$ cat src/rtl/re_flow_pipe_ctrl_if.sv
// Handshake bundle between the optical-flow pipeline controller and its
// upstream tensor source / downstream velocity sink.
interface re_flow_pipe_ctrl_if;
    logic in_valid;
    logic in_ready;
    logic out_valid;
    logic out_ready;
    logic out_last;

    modport master (
        output in_valid,
        input  in_ready,
        input  out_valid,
        output out_ready,
        input  out_last
    );

    modport slave (
        input  in_valid,
        output in_ready,
        output out_valid,
        input  out_ready,
        output out_last
    );
endinterface

$ cat src/rtl/re_flow_pipe_ctrl.sv
// Frame-level flow controller for a fixed-latency optical-flow pipeline:
// tracks valid beats through the pipe, counts pixels, stalls on backpressure.
module re_flow_pipe_ctrl #(
    parameter int PIPE_LATENCY = 142,
    parameter int CNT_WIDTH    = 20
) (
    input  logic                 clk,
    input  logic                 rst,
    input  logic                 start,
    input  logic [CNT_WIDTH-1:0] num_pixels,
    re_flow_pipe_ctrl_if.slave   flow,
    output logic                 pipe_en,
    output logic                 busy,
    output logic                 done
);

    typedef enum logic [1:0] {
        ST_IDLE  = 2'd0,
        ST_RUN   = 2'd1,
        ST_DRAIN = 2'd2
    } state_t;

    localparam logic [CNT_WIDTH-1:0]    CNT_ONE  = {{(CNT_WIDTH-1){1'b0}}, 1'b1};
    localparam logic [CNT_WIDTH-1:0]    CNT_ZERO = {CNT_WIDTH{1'b0}};
    localparam logic [PIPE_LATENCY-1:0] VLD_ONE  = {{(PIPE_LATENCY-1){1'b0}}, 1'b1};
    localparam logic [PIPE_LATENCY-1:0] VLD_ZERO = {PIPE_LATENCY{1'b0}};

    state_t                  state_r;
    state_t                  state_nxt_s;
    logic [PIPE_LATENCY-1:0] vld_r;
    logic [CNT_WIDTH-1:0]    in_cnt_r;
    logic [CNT_WIDTH-1:0]    out_cnt_r;
    logic [CNT_WIDTH-1:0]    count_r;
    logic                    done_r;
    logic                    done_nxt_s;

    logic busy_s;
    logic out_valid_s;
    logic pipe_en_s;
    logic in_ready_s;
    logic out_last_s;
    logic in_hs_s;
    logic out_hs_s;
    logic start_ok_s;

    // Handshake qualifiers; one stalled output freezes the entire pipe
    assign busy_s      = (state_r != ST_IDLE);
    assign out_valid_s = vld_r[PIPE_LATENCY-1];
    assign pipe_en_s   = busy_s && (!out_valid_s || flow.out_ready);
    assign in_ready_s  = (state_r == ST_RUN) && pipe_en_s && (in_cnt_r < count_r);
    assign out_last_s  = out_valid_s && (out_cnt_r == (count_r - CNT_ONE));
    assign in_hs_s     = flow.in_valid && in_ready_s;
    assign out_hs_s    = out_valid_s && flow.out_ready;
    assign start_ok_s  = (state_r == ST_IDLE) && start;

    assign flow.in_ready  = in_ready_s;
    assign flow.out_valid = out_valid_s;
    assign flow.out_last  = out_last_s;
    assign pipe_en        = pipe_en_s;
    assign busy           = busy_s;
    assign done           = done_r;

    // Next-state and completion-pulse decode
    always_comb begin
        state_nxt_s = state_r;
        done_nxt_s  = 1'b0;
        case (state_r)
            ST_IDLE: begin
                if (start && (num_pixels != CNT_ZERO)) begin
                    state_nxt_s = ST_RUN;
                end else if (start) begin
                    done_nxt_s  = 1'b1;
                end else begin
                    state_nxt_s = ST_IDLE;
                end
            end
            ST_RUN: begin
                if (in_hs_s && ((in_cnt_r + CNT_ONE) == count_r)) begin
                    state_nxt_s = ST_DRAIN;
                end else begin
                    state_nxt_s = ST_RUN;
                end
            end
            ST_DRAIN: begin
                if (out_hs_s && out_last_s) begin
                    state_nxt_s = ST_IDLE;
                    done_nxt_s  = 1'b1;
                end else begin
                    state_nxt_s = ST_DRAIN;
                end
            end
            default: begin
                state_nxt_s = ST_IDLE;
                done_nxt_s  = 1'b0;
            end
        endcase
    end

    // State, counters, valid shift register and done pulse
    always_ff @(posedge clk) begin
        if (rst) begin
            state_r   <= ST_IDLE;
            vld_r     <= VLD_ZERO;
            in_cnt_r  <= CNT_ZERO;
            out_cnt_r <= CNT_ZERO;
            count_r   <= CNT_ZERO;
            done_r    <= 1'b0;
        end else begin
            state_r <= state_nxt_s;
            done_r  <= done_nxt_s;
            if (start_ok_s) begin
                count_r   <= num_pixels;
                in_cnt_r  <= CNT_ZERO;
                out_cnt_r <= CNT_ZERO;
            end else begin
                if (in_hs_s) begin
                    in_cnt_r <= in_cnt_r + CNT_ONE;
                end
                if (out_hs_s) begin
                    out_cnt_r <= out_cnt_r + CNT_ONE;
                end
            end
            // Idle cycles with no accepted input still shift, leaving a bubble
            if (pipe_en_s) begin
                vld_r <= (vld_r << 1) | (in_hs_s ? VLD_ONE : VLD_ZERO);
            end
        end
    end

endmodule

$ cat src/flat_wrapper.sv
// flat-port wrapper written by rule: the top's interface ports become plain ports
module re_flow_pipe_ctrl_flat 
#(
    parameter int PIPE_LATENCY = 142,
    parameter int CNT_WIDTH    = 20
)
  (clk, rst, start, num_pixels, pipe_en, busy, done, flow_in_valid, flow_in_ready, flow_out_valid, flow_out_ready, flow_out_last);
  re_flow_pipe_ctrl_if flow_i ();
  input  logic clk;
  input  logic rst;
  input  logic start;
  input  logic [CNT_WIDTH-1:0] num_pixels;
  output logic pipe_en;
  output logic busy;
  output logic done;
  input wire logic [$bits(flow_i.in_valid)-1:0] flow_in_valid;
  output wire logic [$bits(flow_i.in_ready)-1:0] flow_in_ready;
  output wire logic [$bits(flow_i.out_valid)-1:0] flow_out_valid;
  input wire logic [$bits(flow_i.out_ready)-1:0] flow_out_ready;
  output wire logic [$bits(flow_i.out_last)-1:0] flow_out_last;
  assign flow_i.in_valid = flow_in_valid;
  assign flow_in_ready = flow_i.in_ready;
  assign flow_out_valid = flow_i.out_valid;
  assign flow_i.out_ready = flow_out_ready;
  assign flow_out_last = flow_i.out_last;
  re_flow_pipe_ctrl #(.PIPE_LATENCY(PIPE_LATENCY), .CNT_WIDTH(CNT_WIDTH)) u_core (.clk(clk), .rst(rst), .start(start), .num_pixels(num_pixels), .flow(flow_i), .pipe_en(pipe_en), .busy(busy), .done(done));
endmodule
$ cat config.mk
export PLATFORM = ihp-sg13g2
export DESIGN_NAME = re_flow_pipe_ctrl_flat
export DESIGN_NICKNAME = d
export VERILOG_FILES = /design/src/rtl/re_flow_pipe_ctrl_if.sv /design/src/rtl/re_flow_pipe_ctrl.sv /design/src/flat_wrapper.sv
export SDC_FILE = /design/constraint.sdc
export NUM_CORES = 1
export LEC_CHECK = 0
export BUFFER_PORTS_ARGS = -buffer_cell sg13g2_buf_4
export CELL_PAD_IN_SITES_DETAIL_PLACEMENT = 0
export CELL_PAD_IN_SITES_GLOBAL_PLACEMENT = 2
export CORE_UTILIZATION = 38
export DETAILED_ROUTE_END_ITERATION = 8
export PLACE_DENSITY_LB_ADDON = 0.1
export SETUP_SLACK_MARGIN = 0.05
export SYNTH_ARGS = -nofsm -noshare
export SYNTH_HDL_FRONTEND = slang
export SYNTH_SLANG_ARGS = --single-unit
export TNS_END_PERCENT = 20
$ cat constraint.sdc
create_clock -name clk -period 1.53 [get_ports clk]
set_clock_uncertainty 0.1 [all_clocks]
set_input_delay 0.153 -clock clk [delete_from_list [all_inputs] [get_ports clk]]
set_output_delay 0.153 -clock clk [all_outputs]
set_load 0.03 [all_outputs]
==> summary.md, run 1 <==
| Metric | Value |
|---|---|
| DR WL/cell | 20.5 microns |
| Core region area | 50400 sq um |
| Outcome | complete, but fails checks |
| Initial antenna violation count | 0 |
| CTS root buffer | buf_8 |
| Clock transition at path regs | 0.03 ns |
| Yosys cell types | 38 |
| Max-fanout violation count | 0 |
| R2R Setup Slk | -0.37 ns |
| Die area | 68300 sq um |
| Area growth syn-to-layout | 29.4% |
| Row count | between 50 and 60 |
| Worst flop-to-flop path endpoint | u_core.in_cnt_r[5] |
| Failing checks | setup timing |
| RR Startpoint | u_core.count_r[5] |
| Starting DRT DRC Count | between 300 and 400 |
| Total CTS buffers | 31 |
| Antenna Cells | 0 |
| IO buf count | 30 |
| Register area share after synthesis | 51.6% |
| Worst Hold Class | primary input to register |
| Slack of the critical path | -0.547 ns |
| DR pass1 iterations | 4 |
| Synthesized cell area | 19500 sq um |
| #FFs+latches synth | 205 |
| Ys Warns | 1 |
| Grt ovf | 0 |
| Leakage | 1690 nW |
| Layout cell share with drive strength beyond 1 | 11.9% |
| Area of the multi-input gates | 8370 sq um |
| Syn Area/Cell | between 15 and 20 sq um |
| Min-delay src | start |
| Fin crit share | 136% |
| Critical path cell sequence | nor4_2 -> buf_2 -> nand3_1 -> buf_2 -> nor4_2 -> xnor2_1 -> a22oi_1 -> nor4_2 -> buf_2 -> buf_8 |
| Worst R2R Path Depth | 15 |
| Pwr/cell area | 507 nW/um^2 |
| Top layer in use | Metal4 |
| Setup crit end kind | output pin |
| DPL Wire Length | 27300 microns |
| Skew-Pair Late Insertion Delay | 0.31 ns |
| Length of routed Metal3 wiring | approximately 15000 microns |
| Final hold vios | 0 |
| Vias in the first global route | 9484 |
| First-pass GRT wire length | 58000 microns |
| Die Ht | 261 microns |
| IO Count | 31 |
| Well Taps | 0 |
| Slowest CP cell | nor4_2 |
| Critical path type | register to output pin |
| Synth area leader | dfrbpq_1 |
| Antenna-violating nets left | 0 |
| Synth top area cells | dfrbpq_1 52%, nand2_1 13%, a21oi_1 8.5%, buf_1 2.9%, xnor2_1 2.3% |
| Final setup viols | 26 |
| Hold Path End | u_core.state_r[0] |
| Final cell count without fillers | 1742 |
| Routed wl Metal4 | around 560 microns |
| Most frequent cells in the layout | 349 x nand2_1, 237 x buf_1, 205 x tiehi |
| Metal2 Routed Length | 20000 microns |
| Worst hold path depth | 3 |
| Slew @ Worst Pin | 0.270 ns |
| Fill count | 2992 |
| DRC errors left | 0 |
| Hold WS | 0.0334 ns |
| Register area | 10100 sq um |
| Commonest non-fill, non-tap cell in the layout | nand2_1 |
| Slew Limit Headroom | roughly nine tenths |
| CTS tree | done |
| Max VDD drop | between 0.01 and 0.015 V |
| Post-layout util | 50.0% |
| Max-cap violations | 0 |
| Crit path arrival time | 1.82 ns |
| Worst slack, placed | -0.368 ns |
| Placed cells | 1659 |
| WP data required | around 1.3 ns |
| Via density | roughly 5.2 |
| Initial core utilization | around two fifths |
| GRT Overall Usage | under 10% |
| Worst stage delay on the critical path | 0.23 ns |
| Max Slew Vio Count | 0 |
| DIE WIDTH | 261 microns |
| Final wirelength | 35800 microns |
| Worst path bufs/invs | 4 |
| Critical path fanouts, max | 2 |
| GP Congestion | 0.443 |
| Unrepaired setup endpoints after global routing | yes |
| Period minus WS final | 2.08 ns |
| Worst setup SP type | register |
| Largest delay contributor family on the critical path | simple AND/OR/NAND/NOR gates |
| Max Buffers Root-to-Sink | 3 |
| H-tree depth | 2 |
| FMAX | 481 MHz |
| Largest net degree at the start of global routing | 9 |
| Syn Inst Count | 1239 |
| Yosys top cell area share | 51.6% |
| Vias | between 9000 and 10000 |
| Nets@finish | around 1800 |
| # clock sinks | 205 |
-- flip-flops by register name, indices dropped and copies added, names as in the netlist --
signal	flops
u_core.count_r	20
u_core.in_cnt_r	20
u_core.vld_r	142
u_core.out_cnt_r	20
u_core.done	1
u_core.state_r	2
-- cell usage after synthesis, drive strengths merged --
| cell type | n |
|---|---|
| nand2 | 350 |
| dfrbpq | 205 |
| a21oi | 182 |
| buf | 114 |
| nor2 | 48 |
| xnor2 | 31 |
| o21ai | 30 |
| inv | 29 |
| nand3 | 26 |
| nand2b | 23 |
| nand4 | 22 |
| nor3 | 22 |
| nor2b | 21 |
| nor4 | 20 |
| xor2 | 18 |
| or3 | 17 |
| mux2 | 13 |
| and2 | 10 |
| or2 | 10 |
| a21o | 8 |
| and3 | 8 |
| a221oi | 7 |
| and4 | 7 |
| a22oi | 6 |
| nand3b | 5 |
| or4 | 5 |
| mux4 | 1 |
| tiehi | 1 |
-- power breakdown --
group	switching, mW	total (mW)	internal [mW]
logic	0.511	0.918	0.407
registers	0.0230	7.33	7.31
clock network	1.59	4.52	2.93
-- metrics by stage --
step | setup TNS (ns) | total power [mW] | area (sq um)
6_report | -7.77 | 12.8 | 25200
4_1_cts | -5.23 | 12.8 | 24900
3_3_place_gp | -5.07 | 8.21 | 22900
5_1_grt | -10.67 | 13.2 | 25200
2_1_floorplan | -1.34 | 7.86 | 21000
3_5_place_dp | -6.09 | 8.21 | 22900
-- final cells by class --
cell class	count	area share [%]
Tie cell	205	5.91
Clock buffer	34	5.60
Inverter	29	0.641
Multi-Input combinational cell	890	33.2
Sequential cell	205	40.0
Timing Repair Buffer	379	14.7
-- per-layer routing --
metal | vias to the layer above | GRT usage [%]
Metal5 | - | 0
Metal4 | 0 | 0.00631
Metal3 | 64 | 10.8
Metal2 | 3975 | 17.4
Metal1 | 5085 | -
-- worst reg2reg max path: cells and delay by family (launching register included) --
| kind | cells | stage delay (ns) |
|---|---|---|
| flops | 1 | 0.19 |
| buf+inv | 7 | 0.64 |
| simple gates | 4 | 0.47 |
| compound gates | 4 | 0.40 |
-- kinds of logic (layout without fill, tap and decap cells) --
kind of cell,Yosys count,count (layout),share of synthesized area (%)
flip-flops,205,205,51.6
multiplexers,14,14,1.41
AO/OA/AOI/OAI,233,233,11.3
other,1,205,0.0373
XOR/XNOR,49,49,3.65
buffers and inverters,143,442,6.49
AND/OR/NAND/NOR,594,594,25.6
-- worst max-delay path by stage --
stage / start / to / slack (ns) / cells after the start
4_1_cts: u_core.count_r[2] / flow_out_last / -0.67 / 8
3_3_place_gp: u_core.count_r[4] / flow_out_last / -0.32 / 9
2_1_floorplan: u_core.vld_r[141] / u_core.out_cnt_r[19] / -0.12 / 10
6_report: u_core.count_r[7] / flow_out_last / -0.55 / 10
5_1_grt: u_core.count_r[5] / flow_out_last / -0.78 / 10
3_5_place_dp: u_core.count_r[1] / flow_out_last / -0.37 / 9
-- what timing repair did --
action                                  in CTS  in global routing
pin swaps                                   16                 47
resized for setup                           30                 34
hold buffers                                23                  0
endpoints found under the setup margin      31                 36
endpoints found under the hold margin       22                  0
setup buffers                               15                 18
No activity file was read; power rests on OpenSTA's default activity.
==> run 2: changes to the inputs <==
- CORE_MARGIN: unset -> 24
==> summary.md, run 2 (synthesis results as in run 1) <==
| Metric | Value |
|---|---|
| Outcome | complete, but fails checks |
| Failing checks | setup timing |
| Max VDD drop | 0.00993 V |
| R2R Setup Slk | -0.31 ns |
| Largest net degree at the start of global routing | 9 |
| CTS tree | done |
| Pwr/cell area | slightly above 500 nW/um^2 |
| Slack of the critical path | -0.518 ns |
| DR WL/cell | 20.8 microns |
| Leakage | 1690 nW |
| Die Ht | 274 microns |
| Fin crit share | 134% |
| Area of the multi-input gates | 8360 sq um |
| Max-cap violations | 0 |
| Worst setup SP type | register |
| Antenna-violating nets left | 0 |
| Biggest register | u_core.vld_r |
| WP data required | roughly 1.3 ns |
| IO buf count | 30 |
| Most frequent cells in the layout | 349 x nand2_1, 215 x buf_1, 205 x tiehi |
| Critical path fanouts, max | 5 |
| Layout cell share with drive strength beyond 1 | about 13% |
| Worst slack, placed | -0.329 ns |
| Clock transition at path regs | ~0.03 ns |
| Skew-Pair Late Insertion Delay | slightly above 0.3 ns |
| Design Area, Final | ~25000 sq um |
| Commonest non-fill, non-tap cell in the layout | nand2_1 |
| Fill count | 2987 |
| Final hold vios | 0 |
| Placed cells | 1651 |
| Largest register FFs | 142 |
| Area growth syn-to-layout | 29.8% |
| Row count | 59 |
| Period minus WS final | 2.05 ns |
| DR pass1 iterations | 4 |
| IO Count | 31 |
| Unrepaired setup endpoints after global routing | yes |
| DRC errors left | 0 |
| # clock sinks | 205 |
| CTS root buffer | buf_8 |
| GP Congestion | approximately 0.48 |
| Worst Hold Class | primary input to register |
| Cell Area, Placed | 22900 sq um |
| H-tree depth | 2 |
| Hold Path End | u_core.state_r[0] |
| Via density | 5.25 |
| Grt ovf | 0 |
| Starting DRT DRC Count | 335 |
| Critical path type | register to output pin |
| Total CTS buffers | 31 |
| Antenna Cells | 0 |
| Crit path arrival time | ~1.8 ns |
| Slew Limit Headroom | between 90% and 100% |
| Nets@finish | 1754 |
| Vias in the first global route | approximately 9300 |
| GRT Overall Usage | 6.21% |
| Worst R2R Path Depth | 14 |
| Max-fanout violation count | 0 |
| Worst flop-to-flop path endpoint | u_core.in_cnt_r[14] |
| First-pass GRT wire length | about 58000 microns |
| Worst hold path depth | 3 |
| Initial antenna violation count | 0 |
| Final wirelength | 35900 microns |
| Core region area | a little over 50000 sq um |
| Max Buffers Root-to-Sink | 3 |
| Setup crit end kind | output pin |
| Register area | 10100 sq um |
| FMAX | 488 MHz |
| Vias | 9080 |
| Die area | 75300 sq um |
| Slew @ Worst Pin | 0.242 ns |
| DPL Wire Length | 27400 microns |
| RR Startpoint | u_core.count_r[0] |
| Final cell count without fillers | 1730 |
| Well Taps | 0 |
| Final setup viols | 27 |
| Initial core utilization | roughly 39% |
| Min-delay src | start |
| DIE WIDTH | 274 microns |
| Max Slew Vio Count | 0 |
-- run 2: timing repair --
| action | in CTS | in global routing |
|---|---|---|
| endpoints found under the setup margin | 81 | 42 |
| pin swaps | 34 | 20 |
| gates resized for setup | 44 | 34 |
| endpoints found under the hold margin | 21 | 0 |
| hold buffers | 24 | 0 |
| setup buffers | 20 | 5 |
-- run 2: worst max-delay path by stage --
stage	start	end	slack (ns)	cells past startpoint
finish	u_core.count_r[1]	flow_out_last	-0.52	10
global route	u_core.count_r[1]	flow_out_last	-0.72	10
CTS	u_core.count_r[4]	flow_out_last	-0.58	10
detailed placement	u_core.count_r[4]	flow_out_last	-0.33	10
global placement	u_core.in_cnt_r[4]	u_core.state_r[1]	-0.34	12
floorplan	u_core.vld_r[141]	u_core.out_cnt_r[19]	-0.12	10
-- run 2: report_power, final --
group / total (mW) / switching (mW) / internal (mW)
registers: 7.33 / 0.0207 / 7.31
logic: 0.947 / 0.516 / 0.431
clock network: 4.51 / 1.58 / 2.93
-- run 2: per-stage QoR --
| stage | total power [mW] | util [%] | TNS, ns | hold WS (ns) |
|---|---|---|---|---|
| after floorplan | 7.86 | - | -1.34 | 0.159 |
| after global placement | 8.21 | 45.3 | -5.92 | 0.179 |
| after detailed placement | 8.22 | 45.4 | -7.26 | 0.183 |
| after CTS | 12.9 | 49.6 | -9.12 | 0.0200 |
| after global routing | 13.2 | 50.1 | -10.76 | 0.0200 |
| final | 12.8 | 50.1 | -7.17 | 0.0451 |
-- run 2: layout make-up --
type	count	area share, %
clock buffers	34	5.59
inverters	29	0.639
multi-input cells	890	33.1
flip-flops and latches	205	39.8
tie cells	205	5.89
repair buffers	367	15.0
-- run 2: layer usage --
layer   share of wire [%]  wire length, microns  global-route usage [%]
Metal5              0.058                    21                       0
Metal4               0.72                   259                       0
Metal3                 42                 15100                    9.67
Metal2                 57                 20500                    15.8
-- run 2: critical path: stages, from the launching register on --
cell	delay, ns
dfrbpq_2	0.19
nor4_2	0.15
buf_2	0.14
nand3_1	0.08
buf_4	0.10
nor4_2	0.14
xnor2_1	0.13
a22oi_1	0.13
nor4_2	0.22
buf_2	0.13
buf_8	0.08
==> run 3: changes to the inputs <==
--- a/config.mk
+++ b/config.mk
@@ -12,4 +12,5 @@
 export CORE_UTILIZATION = 38
 export DETAILED_ROUTE_END_ITERATION = 8
+export HOLD_SLACK_MARGIN = 0.08
 export PLACE_DENSITY_LB_ADDON = 0.1
 export SETUP_SLACK_MARGIN = 0.05
==> constraint.sdc (replaced) <==
create_clock -name clk -period 1.53 [get_ports clk]
set_clock_uncertainty 0.1 [all_clocks]
set_input_delay 0 -clock clk [delete_from_list [all_inputs] [get_ports clk]]
set_output_delay 0 -clock clk [all_outputs]
set_load 0.03 [all_outputs]
==> summary.md, run 3 (synthesis results as in run 1) <==
| Metric | Value |
|---|---|
| Fill count | 3012 |
| Total CTS buffers | 31 |
| Vias | 8964 |
| Final hold vios | 0 |
| Crit path arrival time | 1.85 ns |
| WP data required | approximately 1.4 ns |
| DR WL/cell | 20.9 microns |
| Leakage | 1700 nW |
| Area of the multi-input gates | between 8000 and 9000 sq um |
| DIE WIDTH | between 200 and 300 microns |
| IO buf count | 30 |
| Skew-Pair Late Insertion Delay | 0.31 ns |
| Max-fanout violation count | 0 |
| Clk pwr share | 35.4% |
| Critical path type | register to output pin |
| Net Switching | 2.11 mW |
| Antenna Cells | 0 |
| Initial antenna violation count | 0 |
| Slack of the critical path | -0.421 ns |
| Period minus WS final | 1.95 ns |
| Worst Hold Class | primary input to register |
| DPL Wire Length | approximately 27000 microns |
| P_int | approximately 11 mW |
| GRT Overall Usage | 6.12% |
| Unrepaired setup endpoints after global routing | yes |
| Starting DRT DRC Count | 299 |
| H-tree depth | 2 |
| Biggest register | u_core.vld_r |
| Well Taps | 0 |
| Largest net degree at the start of global routing | 9 |
| Antenna-violating nets left | 0 |
| Hold WS | 0.147 ns |
| Layout cell share with drive strength beyond 1 | 11.0% |
| Via density | 5.22 |
| Length of routed Metal3 wiring | 14900 microns |
| Die area | 75300 sq um |
| Max-cap violations | 0 |
| Pwr/cell area | 511 nW/um^2 |
| IO Count | 31 |
| Nets@finish | ~1700 |
| Setup crit end kind | output pin |
| Core region area | 50400 sq um |
| Max Buffers Root-to-Sink | 3 |
| Failing checks | setup timing |
| Final setup viols | 26 |
| CTS root buffer | buf_8 |
| Metal2 Routed Length | 20500 microns |
| GP Congestion | 0.486 |
| Register area | roughly 10000 sq um |
| Slew Limit Headroom | 81.8% |
| Routed wl Metal4 | around 360 microns |
| Sw Share | 16.6% |
| Final wirelength | ~36000 microns |
| Critical path fanouts, max | 4 |
| FMAX | 513 MHz |
| Max VDD drop | 0.0149 V |
| Row count | 59 |
| Outcome | complete, but fails checks |
| Vias in the first global route | 9272 |
| Area growth syn-to-layout | 28.0% |
| Commonest non-fill, non-tap cell in the layout | nand2_1 |
| Clock transition at path regs | 0.03 ns |
| Most frequent cells in the layout | 349 x nand2_1, 221 x buf_1, 205 x tiehi |
| Flop pwr share | ~57% |
| Slew @ Worst Pin | between 0.4 and 0.5 ns |
| First-pass GRT wire length | around 57000 microns |
| Worst setup SP type | register |
| DRC errors left | 0 |
| Grt ovf | 0 |
| Largest register FFs | around 140 |
| Pwr Total | between 10 and 15 mW |
| Fin crit share | 127% |
| # clock sinks | 205 |
| Combinational share of power | 7.0% |
| Max Slew Vio Count | 0 |
| Top layer in use | Metal4 |
| DR pass1 iterations | 4 |
| Die Ht | 274 microns |
| CTS tree | done |
| Initial core utilization | between 30% and 40% |
## run 3: per-stage QoR
stage	setup slack, ns	std cells	util [%]	cell area [sq um]	setup TNS, ns
final	-0.421	1716	49.4	24900	-4.75
after global routing	-0.569	1716	49.4	24900	-8.51
after CTS	-0.489	1707	49.1	24800	-4.20
after detailed placement	-0.299	1635	45.0	22700	-4.78
after global placement	-0.318	1635	45.0	22700	-4.86
after floorplan	-0.116	1443	-	21000	-1.25
## run 3: path summary, 6_finish.rpt
| kind | slack, ns | depth (start not counted) | from | to |
|---|---|---|---|---|
| min reg2reg | 0.18 | 2 | u_core.vld_r[61] | u_core.vld_r[62] |
| max reg2reg | -0.23 | 12 | u_core.count_r[0] | u_core.in_cnt_r[16] |
| max | -0.42 | 11 | u_core.count_r[3] | flow_out_last |
| min | 0.15 | 4 | num_pixels[16] | u_core.count_r[16] |
## run 3: power groups by stage
stage	combinational, mW	clock, mW	sequential (mW)
after floorplan	0.486	0	7.37
after global placement	0.808	0	7.39
after detailed placement	0.805	0	7.39
after CTS	0.876	4.61	7.33
after global routing	0.994	4.82	7.33
final	0.896	4.51	7.33
## run 3: critical path, stage by stage (launching register included)
cell      delay (ns)
dfrbpq_2        0.19
nor4_2          0.19
buf_8           0.12
nand3_1         0.08
buf_4           0.11
buf_1           0.07
or4_1           0.18
nand4_1         0.06
nand2_1         0.09
nor4_2          0.22
buf_2           0.14
buf_8           0.08
## run 3: repair_timing
action / in CTS / in global routing
endpoints found under the setup margin: 75 / 82
hold endpoints to repair: 57 / 0
pin swaps: 26 / 20
gates resized for setup: 34 / 22
hold buffers: 27 / 0
setup buffers: 11 / 9
## run 3: final cells by class
cell class	instances	area share, %
sequential	205	40.4
timing repair buffer	353	14.0
tie	205	5.97
inverter	29	0.655
clock buffer	34	5.66
multi-input combinational	890	33.4
## run 3: layer usage
layer,vias up,GRT usage [%]
Metal2,3876,15.5
Metal5,-,0
Metal1,5040,-
Metal3,48,9.59
Metal4,0,0
